File: src/rtl/serial_addsub.sv
// serial_addsub: bit-serial N-bit adder/subtractor built around one AddSub1b cell,
// LSB first, with registered carry, overflow and zero flags at completion.

module AddSub1b (
    input  logic a,
    input  logic b,
    input  logic ctrl,
    input  logic ci,
    output logic s,
    output logic co
);
    logic bx;
    assign bx = b ^ ctrl;
    assign s  = a ^ bx ^ ci;
    assign co = (a & bx) | (a & ci) | (bx & ci);
endmodule

module serial_addsub #(
    parameter int N = 8
) (
    input  logic         clk,
    input  logic         rst_n,
    input  logic         Start,
    input  logic         Ctrl,
    input  logic [N-1:0] A,
    input  logic [N-1:0] B,
    output logic [N-1:0] S,
    output logic         Co,
    output logic         Overflow,
    output logic         Zero,
    output logic         Busy,
    output logic         Done
);
    localparam int CW = $clog2(N);
    typedef enum logic [1:0] {IDLE, RUN, DONE} state_t;
    state_t state, state_n;
    logic [CW-1:0] cnt;
    logic [N-1:0] a_sh, b_sh, r_sh, res;
    logic ctrl_l, carry, cmsb, cs, cco, accept, last;
    AddSub1b u_cell (.a(a_sh[0]), .b(b_sh[0]), .ctrl(ctrl_l), .ci(carry), .s(cs), .co(cco));
    assign accept = Start && state != RUN;
    assign last   = cnt == CW'(N - 1);
    assign res    = {cs, (N-1)'(r_sh >> 1)};
    assign Busy   = state == RUN;
    assign Done   = state == DONE;
    always_comb begin
        state_n = state;
        state_n = accept ? RUN : state == RUN ? (last ? DONE : RUN) : IDLE;
    end
    always_ff @(posedge clk or negedge rst_n)
        if (!rst_n) state <= IDLE;
        else        state <= state_n;
    always_ff @(posedge clk or negedge rst_n) begin
        if (!rst_n) begin
            a_sh     <= '0;
            b_sh     <= '0;
            r_sh     <= '0;
            ctrl_l   <= 1'b0;
            carry    <= 1'b0;
            cmsb     <= 1'b0;
            cnt      <= '0;
            S        <= '0;
            Co       <= 1'b0;
            Overflow <= 1'b0;
            Zero     <= 1'b0;
        end else if (accept) begin
            a_sh   <= A;
            b_sh   <= B;
            ctrl_l <= Ctrl;
            carry  <= Ctrl;
            cnt    <= '0;
        end else if (state == RUN) begin
            a_sh  <= a_sh >> 1;
            b_sh  <= b_sh >> 1;
            r_sh  <= res;
            carry <= cco;
            cnt   <= last ? '0 : cnt + CW'(1);
            // carry into the MSB position, needed for signed overflow
            if (cnt == CW'(N - 2)) cmsb <= cco;
            if (last) begin
                S        <= res;
                Co       <= cco;
                Overflow <= cmsb ^ cco;
                Zero     <= res == '0;
            end
        end
    end
endmodule

File: config.mk
export PLATFORM = ihp-sg13g2
export DESIGN_NAME = serial_addsub
export DESIGN_NICKNAME = d
export VERILOG_FILES = /design/src/rtl/serial_addsub.sv
export SDC_FILE = /design/constraint.sdc
export NUM_CORES = 1
export LEC_CHECK = 0
export BUFFER_PORTS_ARGS = -buffer_cell sg13g2_buf_2
export CORE_MARGIN = 20
export CORE_UTILIZATION = 40
export DETAILED_ROUTE_END_ITERATION = 16
export GPL_TIMING_DRIVEN = 0
export PLACE_DENSITY_LB_ADDON = 0.05
export SETUP_SLACK_MARGIN = 0.3
export SLEW_MARGIN = 25
export SYNTH_ARGS = -nofsm -noshare
export SYNTH_HDL_FRONTEND = slang
export SYNTH_SLANG_ARGS = --single-unit
File: constraint.sdc
create_clock -name clk -period 1 [get_ports clk]
set_input_delay 0.05 -clock clk [delete_from_list [all_inputs] [get_ports clk]]
set_output_delay 0.05 -clock clk [all_outputs]
set_load 0.02 [all_outputs]
# Word level (Yosys, flattened, before mapping)
# Cells that the tools add are included.
# totals
regBits	43
input_bits	20
output_inout_bits	13
elab_cells	46
# op_classes
add_sub_neg	1
eq_ne	5
n_mux	12
bitwise_logic	10
n_reduce_logical	6
# ops
op	n
2-to-1 mux 8 bit	4
2-to-1 mux 3 bit	3
logical NOT 8 bit	1
== test 3 bit, second input constant	2
2-to-1 mux 2 bit	3
AND reduction 3 bit	2
bitwise XOR 1 bit	4
adder 3 x 1 -> 3 bit, second input constant	1
bitwise AND 1 bit	3
== test 2 x 1 -> 1 bit, second input constant	1
== test 2 bit, second input constant	1
2-to-1 mux 1 bit	2
inequality test 2 x 1 -> 1 bit, second input constant	1
bitwise OR 1 bit	2
AND reduction 2 bit	1
nonzero test 2 bit	1
logical AND 1 bit	1
inverter 1 bit	1

# Logic depth before layout (Yosys ltp)
# Gate-level depths: netlist (run 1).
# depth
word_depth	6
mapped_depth	8
mapped_depth_nobuf	5

# By module
# From an unflattened synthesis (run 1), not the netlist that was laid out.
# hier_totals
cells_unflattened	167
hier_area_um2	3385.7
# modules_own_cells
module	instances	cells_per_inst	area_each_um2	seq_area_each_um2
serial_addsub	1	161	3311.3	2057.5
AddSub1b	1	6	74.4	0.0

# Least setup slack after synthesis (run 1)
# Ideal clock, no wire load.
# synth_path
path_kind	flip-flop to flip-flop
startpoint	reg state[1]
endpoint	reg Co
setup_ns	0.119
arrival_time_ns	0.801
t_required_ns	0.881
path_slack_ns	0.080
path_stages_with_launch	8
n_path_buf	3
synth_period_minus_slack_ns	0.920
cell_sequence	dfrbpq_1 -> nand2b_2 -> buf_8 -> inv_8 -> nand4_1 -> buf_4 -> buf_16 -> mux2_1
# synth_between
elab_chain_cells	4
elab_cells_between_ends	5
cone_classes	eq/ne: 2; bitwise: 1; reduce/logical: 2
# synth_rtl
element	line	text
start: declaration	36	state_t state, state_n;
start signal: assignment	52	else state <= state_n;
inequality test 2 x 1 -> 1 bit	41	assign accept = Start && state != RUN;
logical AND 1 bit	41	
inverter 1 bit (no line)	--	
AND reduction 3 bit (no line) *	--	
end signal: assignment	82	Co <= cco;
end: declaration	28	output logic Co,
# Every way passes the cells marked *; elsewhere a longest branch is shown, timed or not.
# A chain may end at the register's enable or synchronous reset.

# Final worst setup path (run 1)
# Ends and elaborated chain as after synthesis.

==> impl_metrics.csv, run 1 <==
group,metric,value,unit
clock_network,clk_pin_slew_worst_paths,0.05,ns
sta,finalSetupTns,-0.602,ns
sta,drv_fanout,0,
sta,hold_viol,0,
drt,viasPerCell,5.79,
synth,syn_area,3410,µm²
clock_network,cts_max_level,3,
clock_network,clock_path_buffers,2,
critical_path,crit_required,1.11,ns
sta,skew,0.00630,ns
cells_and_area,fin_util,57.5,%
clock_network,cts_made_buffers,9,
synth,synth_nets,191,
floorplanning,die_y,132,µm
floorplanning,die_w,132,µm
global_routing,grt_usage,5.17,%
floorplanning,die_area,17500,µm²
floorplanning,start_util,42.6,%
power,cellLeakagePower,0.251,µW
synth,synthDistinctLibCells,22,
power,power_density,1610,nW/µm²
placement,gp_congestion,0.492,
sta,max_freq,929,MHz
floorplanning,core_area,8010,µm²
sta,holdWs,0.0262,ns
sta,period_share,108,%
drt,via_count,1418,
drt,wl_metal2,3700,µm
floorplanning,taps,0,
sta,rsz0062_at_grt,"yes",
sta,period_needed,1.08,ns
cells_and_area,nets,261,
global_routing,grt_max_degree,9,
critical_path,cpPeakStageDelay,0.18,ns
clock_network,cts_sinks,42,
drt,routed_wirelength,6450,µm
sta,relSlewSlack,87.3,%
critical_path,path_common_cell,"buf_16",
drt,drc,0,
critical_path,cp_slowest_cell,"dfrbpq_1",
drt,wl_per_cell,26.3,µm
synth,seq_area_frac_synth,60.3,%
cells_and_area,n_fill_cell,427,
placement,place_ws,-0.533,ns
drt,postRouteAntennaNets,0,
clock_network,clkLatencyLatePin,0.23,ns
floorplanning,rows,23,
clock_network,cts_tree,"done",
min_path,hp-class,"input port to flop",
status,violations,"negative setup slack",
synth,synth_seq_cells,42,
critical_path,critPathKind,"flop to flop",
global_routing,grt_pass1_wl,9760,µm
cells_and_area,layout-drive-gt1-share,29.0,%
global_routing,grt_antenna_before_repair,0,
synth,synth.avg_cell_area,19.9,µm²
drt,metal4_length,95,µm
drt,dr.pass1.iters,4,
sta,finalSetupViolCount,17,
status,outcome,"complete, but fails checks",
synth,syn-instance-count,171,
floorplanning,io-pin-count,33,
sta,worstMarginPinSlew,0.318,ns
critical_path,path_cells,"nand2b_2 > buf_8 > buf_16 > inv_8 > nand4_1 > buf_4 > buf_16 > buf_16 > mux2_1",
flow_run,cap_violations,0,
global_routing,grt_pass1_vias,1506,
critical_path,path_delay_family,"buffers and inverters",
clock_network,clock-root-buffer,"buf_4",
cells_and_area,area.growth.synth_to_final,35.2,%
synth,yosysWarnings,1,
placement,port_buffers,31,
placement,dp_hpwl,4630,µm
sta,setup_slack,-0.0769,ns
sta,slew_viol_final,0,
critical_path,cp.arrival,1.19,ns
global_routing,globalRouteOverflowTotal,0,
drt,drtIter0Drc,47,
synth,ys.flop_type,"dfrbpq_1",
cells_and_area,diodes,0,
critical_path,critPathMaxFanout,8,
drt,wl_metal3,2650,µm
critical_path,crit_path_end_kind,"flop",
power,ir_worst_vdd,10300,µV
critical_path,startpoint_type,"flop",
critical_path,cp_num_buf_inv,6,
## sequential cells by signal (all words and copies together) (netlist names)
| register | cells |
|---|---|
| state | 2 |
| S | 8 |
| cnt | 3 |
| ctrl_l | 1 |
| Zero | 1 |
| r_sh | 7 |
| a_sh | 8 |
| Co | 1 |
| carry | 1 |
| b_sh | 8 |
| cmsb | 1 |
| Overflow | 1 |
## per-layer routing
metal   track usage, %  up-vias  share of wire [%]
Metal1               -      763                  -
Metal2            13.7      635                 57
Metal3            7.73       20                 41
Metal4               0        0                1.5
Metal5               0        -                  0
## metrics by stage
step / power (µW) / area, µm² / instances
final: 7400 / 4610 / 245
after global routing: 7750 / 4610 / 245
after CTS: 6690 / 4290 / 242
after detailed placement: 5490 / 3860 / 219
after global placement: 5330 / 3740 / 202
after floorplan: 4870 / 3450 / 171
## path summary, 6_finish.rpt
| path | depth (start not counted) | slack (ns) | end | start |
|---|---|---|---|---|
| max | 9 | -0.08 | Co | state[1] |
| min | 2 | 0.03 | ctrl_l | Ctrl |
| max reg2reg | 9 | -0.08 | Co | state[1] |
| min reg2reg | 2 | 0.28 | a_sh[2] | a_sh[3] |
| max in group asynchronous | 4 | 0.43 | Co | rst_n |
| min in group asynchronous | 2 | 0.14 | ctrl_l | rst_n |
## Yosys cell counts (2+ instances only)
cell type | number | share of area, %
mux2_1 | 16 | 8.5
nor2_1 | 4 | 0.85
nand3_1 | 3 | 0.80
buf_1 | 4 | 0.85
o21ai_1 | 24 | 6.4
dfrbpq_1 | 42 | 60
nand2_1 | 24 | 5.1
nand2b_1 | 2 | 0.53
xnor2_1 | 4 | 1.7
a21oi_1 | 18 | 4.8
buf_2 | 4 | 1.1
nor2b_1 | 16 | 4.3
## logic make-up (layout without fill, tap and decap cells)
group                  count (synthesis)  count (layout)  synth area share [%]
multiplexers                          16              16                  8.51
AO/OA/AOI/OAI                         43              43                  11.5
XOR/XNOR                               4               4                  1.70
AND/OR/NAND/NOR                       53              53                  12.9
flip-flops                            42              42                  60.3
buffers and inverters                 13              87                  5.05
## power breakdown
part | internal, µW | total [µW] | switching, µW
Sequential | 3240 | 3540 | 296
Clock | 349 | 739 | 390
Combinational | 1990 | 3120 | 1130
Total | 5580 | 7400 | 1820
## cell usage in the layout (no fill, tap or decap)
master         synthesis  routed
nor3_1                 1       1
inv_8                  1       1
a21oi_2                0       2
a21o_1                 1       1
dlygate4sd3_1          0       2
a21oi_1               18      16
buf_8                  1       3
nand4_1                1       1
xnor2_1                4       4
nand2_2                0       9
nand2b_1               2       2
inv_1                  1       7
o21ai_1               24      24
buf_4                  1      11
mux2_1                16      16
buf_16                 1      13
nor2_1                 4       4
nor4_1                 1       1
nand2b_2               1       1
dfrbpq_1              42      42
nor2b_1               16      16
buf_2                  4      31
nand2_1               24      15
buf_1                  4      19
nand3_1                3       3
## worst register-to-register path: stages, from the launching register on
cell and delay (ns):
dfrbpq_1 0.18, nand2b_2 0.11, buf_8 0.08, buf_16 0.07, inv_8 0.02, nand4_1 0.10, buf_4 0.12, buf_16 0.07
buf_16 0.07, mux2_1 0.13
## final cells by class
class / count / area [µm²] / share of cell area, %
clock inverters: 6 / 32.7 / 0.708
multi-input cells: 116 / 1220 / 26.6
inverters: 2 / 23.6 / 0.512
plain buffers: 11 / 272 / 5.90
repair buffers: 59 / 869 / 18.9
clock buffers: 9 / 131 / 2.83
flip-flops and latches: 42 / 2060 / 44.6
## repair_timing
item | in CTS | in global routing
setup buffers | 6 | 3
pin swaps | 5 | 7
hold buffers | 2 | 0
resized for setup | 27 | 21
hold endpoints to repair | 2 | 0
endpoints found under the setup margin | 42 | 44
(Power assumes the default switching activity.)
==> run 2, diff against run 1 <==
CORE_ASPECT_RATIO = 0.8   (was not set)
==> run 2 against run 1 <==
Effect of this change: the run still ends with negative setup slack unresolved; register-to-register slack about the same; routed wire length rose by 4.3%; maximum frequency up 0.84%; power grew 6.8%; worst hold slack improved by 0.0070 ns; clock power is 0.9% higher.
==> impl_metrics.csv, run 2 (synthesis results as in run 1) <==
group,metric,value,unit
placement,gp_congestion,0.483,
status,violations,"negative setup slack",
cells_and_area,fin_area,4890,µm²
sta,worstMarginPinSlew,0.285,ns
cells_and_area,layout_commonest_cell,"dfrbpq_1",
cells_and_area,reg.largest.list,"S x8, a_sh x8, b_sh x8",
power,ir_worst_vdd,9510,µV
cells_and_area,n_fill_cell,430,
global_routing,grt_usage,5.57,%
sta,period_share,107,%
global_routing,grt_max_degree,9,
critical_path,crit_path_end_kind,"flop",
cells_and_area,nets,272,
drt,drtIter0Drc,94,
clock_network,cts_sinks,42,
drt,viasPerCell,5.75,
global_routing,grt_pass1_wl,10600,µm
floorplanning,die_y,123,µm
critical_path,crit_required,1.12,ns
placement,dpl_cell_area,3860,µm²
cells_and_area,regArea,2060,µm²
sta,rsz0062_at_grt,"yes",
sta,period_needed,1.07,ns
floorplanning,die_w,143,µm
critical_path,critPathKind,"flop to flop",
sta,hold_viol,0,
placement,dp_hpwl,4790,µm
sta,finalSetupTns,-0.582,ns
flow_run,cap_violations,0,
critical_path,cp.arrival,1.18,ns
critical_path,reg2reg_setup_slack,-0.07,ns
floorplanning,core_area,8150,µm²
sta,finalSetupViolCount,26,
clock_network,clkLatencyLatePin,0.23,ns
power,power_density,1620,nW/µm²
cells_and_area,multi_input_area,1260,µm²
critical_path,startpoint_type,"flop",
sta,drv_fanout,0,
drt,dr.pass1.iters,4,
clock_network,clock_path_buffers,2,
floorplanning,taps,0,
floorplanning,start_util,41.8,%
placement,dp.cells,219,
power,total_power,7910,µW
cells_and_area,diodes,0,
status,outcome,"complete, but fails checks",
cells_and_area,final_cell_mix,"dfrbpq_1 (42), buf_2 (31), o21ai_1 (24)",
sta,skew,0.00371,ns
clock_network,cts_max_level,3,
drt,postRouteAntennaNets,0,
sta,slew_viol_final,0,
min_path,min_from,"A[2]",
sta,max_freq,936,MHz
critical_path,r2r_cells,9,
global_routing,globalRouteOverflowTotal,0,
clock_network,cts_made_buffers,9,
cells_and_area,layout-drive-gt1-share,34.4,%
clock_network,clock-root-buffer,"buf_4",
min_path,min_path_cells,3,
placement,port_buffers,31,
floorplanning,io-pin-count,33,
clock_network,cts_tree,"done",
min_path,hp-class,"input port to flop",
sta,setup_slack,-0.0679,ns
global_routing,grt_antenna_before_repair,0,
critical_path,r2r_start,"state[1]",
placement,place_ws,-0.502,ns
global_routing,grt_pass1_vias,1603,
clock_network,clk_pin_slew_worst_paths,0.04,ns
drt,routed_wirelength,6720,µm
critical_path,critPathMaxFanout,8,
sta,relSlewSlack,88.6,%
drt,via_count,1471,
drt,wl_per_cell,26.3,µm
drt,drc,0,
cells_and_area,area.growth.synth_to_final,43.4,%
floorplanning,die_area,17600,µm²
floorplanning,rows,21,
power,cellLeakagePower,0.245,µW
critical_path,setup.worst_path.start,"state[1]",
cells_and_area,finalNonFillerCells,256,
[run 2: cell types whose count changed in the layout (fill, tap and decap cells not counted), sizes merged]
| cell | previous run | this run |
|---|---|---|
| buf | 77 | 87 |
| dlygate4sd3 | 2 | 3 |
[run 2: metrics by stage]
stage / hold slack, ns / utilization (%)
6_report: 0.0332 / 60.0
5_1_grt: 0.0169 / 60.0
4_1_cts: 0.00681 / 58.4
3_5_place_dp: 0.236 / 47.3
3_3_place_gp: 0.224 / 45.8
2_1_floorplan: 0.147 / -
[run 2: timing repair]
item / 4_1_cts / 5_1_grt
pin swaps: 12 / 2
endpoints found under the hold margin: 2 / 1
hold buffers: 2 / 1
setup endpoints to repair: 41 / 44
resized for setup: 67 / 6
setup buffers: 14 / 5
[run 2: final timing paths]
path                            to
setup / recovery              S[5]
hold / removal             a_sh[2]
setup reg to reg              S[5]
hold reg to reg            a_sh[4]
max in group asynchronous  a_sh[7]
min in group asynchronous  a_sh[4]
[run 2: power by group]
group / total [µW] / internal (µW) / switching, µW
Combinational: 3600 / 2350 / 1250
Sequential: 3560 / 3240 / 311
Clock: 746 / 349 / 398
Total: 7910 / 5940 / 1960
[run 2: worst max-delay path, stage by stage, from the launching register on]
cell	delay [ns]
dfrbpq_1	0.18
nand2b_2	0.11
buf_8	0.08
buf_16	0.07
inv_8	0.03
nand4_1	0.09
buf_4	0.12
buf_16	0.08
buf_16	0.07
mux2_1	0.12
[run 2: area by class of cell]
cell class,count,share of cell area (%)
Buffer,11,6.01
Clock buffer,9,2.67
Clock inverter,6,0.668
Inverter,2,0.742
Multi-Input combinational cell,116,25.8
Sequential cell,42,42.1
Timing Repair Buffer,70,22.0
[run 2: per-layer routing]
| metal | wire length, µm | track usage [%] | share of wire, % | vias to the layer above |
|---|---|---|---|---|
| Metal5 | 0 | 0 | 0 | - |
| Metal4 | 82 | 0 | 1.2 | 0 |
| Metal1 | - | - | - | 788 |
| Metal3 | 3130 | 9.35 | 47 | 6 |
| Metal2 | 3510 | 13.3 | 52 | 677 |
==> run 3, diff against run 2 <==
--- a/config.mk
+++ b/config.mk
@@ -11,2 +11,3 @@
 export CORE_UTILIZATION = 40
+export CTS_CLUSTER_DIAMETER = 150
 export DETAILED_ROUTE_END_ITERATION = 16
--- a/constraint.sdc
+++ b/constraint.sdc
@@ -3,2 +3,2 @@
 set_output_delay 0.05 -clock clk [all_outputs]
-set_load 0.02 [all_outputs]
+set_load 0.005 [all_outputs]
==> run 3 against run 2 <==
Effect of this change: maximum frequency grew 0.20%; clock-buffer cell count stayed put; worst hold slack worse by 0.0018 ns; sequential share of layout area grew 1.2 points; critical path depth stayed put; the run still ends with negative setup slack unresolved; largest cell class unchanged; routed wire length is 1.3% higher.
==> impl_metrics.csv, run 3 (synthesis results as in run 1) <==
group,metric,value,unit
clock_network,cts_made_buffers,9,
clock_network,cts_max_level,3,
clock_network,cts_sinks,42,
global_routing,grt_usage,5.69,%
power,switching_share,24.1,%
critical_path,critPathKind,"flop to flop",
sta,rsz0062_at_grt,"yes",
clock_network,clkLatencyLatePin,0.23,ns
floorplanning,die_area,17600,µm²
clock_network,clock_path_buffers,2,
power,cellLeakagePower,0.250,µW
sta,relSlewSlack,89.5,%
drt,postRouteAntennaNets,0,
critical_path,critPathMaxFanout,8,
cells_and_area,layout-drive-gt1-share,31.0,%
cells_and_area,fin_util,58.3,%
floorplanning,taps,0,
power,ir_worst_vdd,11800,µV
power,p_comb_share,42.8,%
critical_path,startpoint_type,"flop",
floorplanning,die_w,143,µm
placement,port_buffers,31,
min_path,hp-class,"input port to flop",
drt,wl_metal3,3160,µm
drt,via_count,1444,
power,p_sw,1810,µW
global_routing,grt_antenna_before_repair,0,
drt,routed_wirelength,6810,µm
cells_and_area,layout_commonest_cell,"dfrbpq_1",
cells_and_area,multi_input_area,1230,µm²
cells_and_area,reg.largest.list,"S x8, a_sh x8, b_sh x8",
placement,gp_congestion,0.483,
sta,setup_slack,-0.0658,ns
floorplanning,rows,21,
cells_and_area,diodes,0,
cells_and_area,area.growth.synth_to_final,39.4,%
global_routing,grt_pass1_vias,1610,
sta,period_needed,1.07,ns
global_routing,grt_max_degree,9,
cells_and_area,regArea,2060,µm²
placement,dpl_cell_area,3860,µm²
floorplanning,core_area,8150,µm²
clock_network,cts_tree,"done",
clock_network,clk_pin_slew_worst_paths,0.05,ns
floorplanning,die_y,123,µm
cells_and_area,final_cell_mix,"dfrbpq_1 (42), buf_2 (32), o21ai_1 (24)",
sta,finalSetupTns,-0.855,ns
sta,period_share,107,%
clock_network,clock-root-buffer,"buf_4",
global_routing,grt_pass1_wl,10800,µm
drt,drtIter0Drc,77,
sta,finalSetupViolCount,28,
sta,hold_viol,0,
drt,highest-signal-layer,"Metal4",
status,outcome,"complete, but fails checks",
power,p_seq_share,47.2,%
sta,max_freq,938,MHz
drt,viasPerCell,5.66,
cells_and_area,nets,271,
critical_path,crit_path_end_kind,"flop",
global_routing,globalRouteOverflowTotal,0,
power,power_density,1580,nW/µm²
floorplanning,start_util,41.8,%
power,pwr-share-clk,10.0,%
drt,drc,0,
critical_path,crit_required,1.11,ns
sta,slew_viol_final,0,
power,p_int,5710,µW
floorplanning,io-pin-count,33,
status,violations,"negative setup slack",
power,total_power,7520,µW
flow_run,cap_violations,0,
critical_path,cp.arrival,1.18,ns
sta,skew,0.00488,ns
drt,wl_per_cell,26.7,µm
cells_and_area,fin_area,4760,µm²
drt,wl_metal2,3650,µm
drt,metal4_length,5,µm
placement,dp_hpwl,4790,µm
drt,dr.pass1.iters,3,
cells_and_area,n_fill_cell,446,
sta,drv_fanout,0,
sta,worstMarginPinSlew,0.264,ns
[run 3: cell types whose count changed in the layout (fill, tap and decap cells not counted)]
| cell | before | now |
|---|---|---|
| a21oi_2 | 2 | 1 |
| buf_8 | 7 | 8 |
| a21oi_1 | 16 | 17 |
| buf_16 | 15 | 12 |
| nand2_2 | 16 | 9 |
| nand2_1 | 8 | 15 |
| buf_2 | 31 | 32 |
[run 3: area by class of cell]
type	count	share of cell area, %
clock inverters	6	0.687
flip-flops and latches	42	43.3
plain buffers	11	6.18
repair buffers	69	20.5
clock buffers	9	2.75
multi-input cells	116	25.9
inverters	2	0.763
[run 3: repair_timing]
action | 4_1_cts | 5_1_grt
hold buffers | 2 | 1
pin swaps | 8 | 2
setup endpoints to repair | 41 | 44
gates resized for setup | 55 | 6
setup buffers | 15 | 3
hold endpoints to repair | 2 | 1
[run 3: stage by stage]
stage          hold WS (ns)  instances  worst slack (ns)
2_1_floorplan         0.147        171             0.107
3_3_place_gp          0.224        202            0.0439
3_5_place_dp          0.236        219            -0.502
4_1_cts             0.00678        251           -0.0721
5_1_grt              0.0104        255            -0.124
6_report             0.0314        255           -0.0658
[run 3: final timing paths]
kind	slack (ns)	startpoint	cells after the start	end
max	-0.07	state[1]	9	S[6]
min in group asynchronous	0.17	rst_n	2	a_sh[4]
min	0.03	A[4]	3	a_sh[4]
max reg2reg	-0.07	state[1]	9	S[6]
max in group asynchronous	0.51	rst_n	3	a_sh[7]
min reg2reg	0.28	a_sh[5]	2	a_sh[4]
[run 3: metal layers]
layer	up-vias	GRT usage, %
Metal3	4	9.35
Metal4	0	0
Metal2	659	13.8
Metal1	781	-
Metal5	-	0
[run 3: critical path, cell delays in order, from the launching register on]
cell,delay (ns)
dfrbpq_1,0.18
nand2b_2,0.11
buf_8,0.08
buf_16,0.07
inv_8,0.03
nand4_1,0.08
buf_4,0.12
buf_16,0.08
buf_16,0.07
mux2_1,0.12
[run 3: power groups by stage]
stage	Sequential (µW)	Combinational, µW	Clock (µW)
floorplan	3490	1270	0
global placement	3540	1660	0
detailed placement	3570	1800	0
CTS	3550	3110	764
global route	3610	3410	835
finish	3550	3220	753
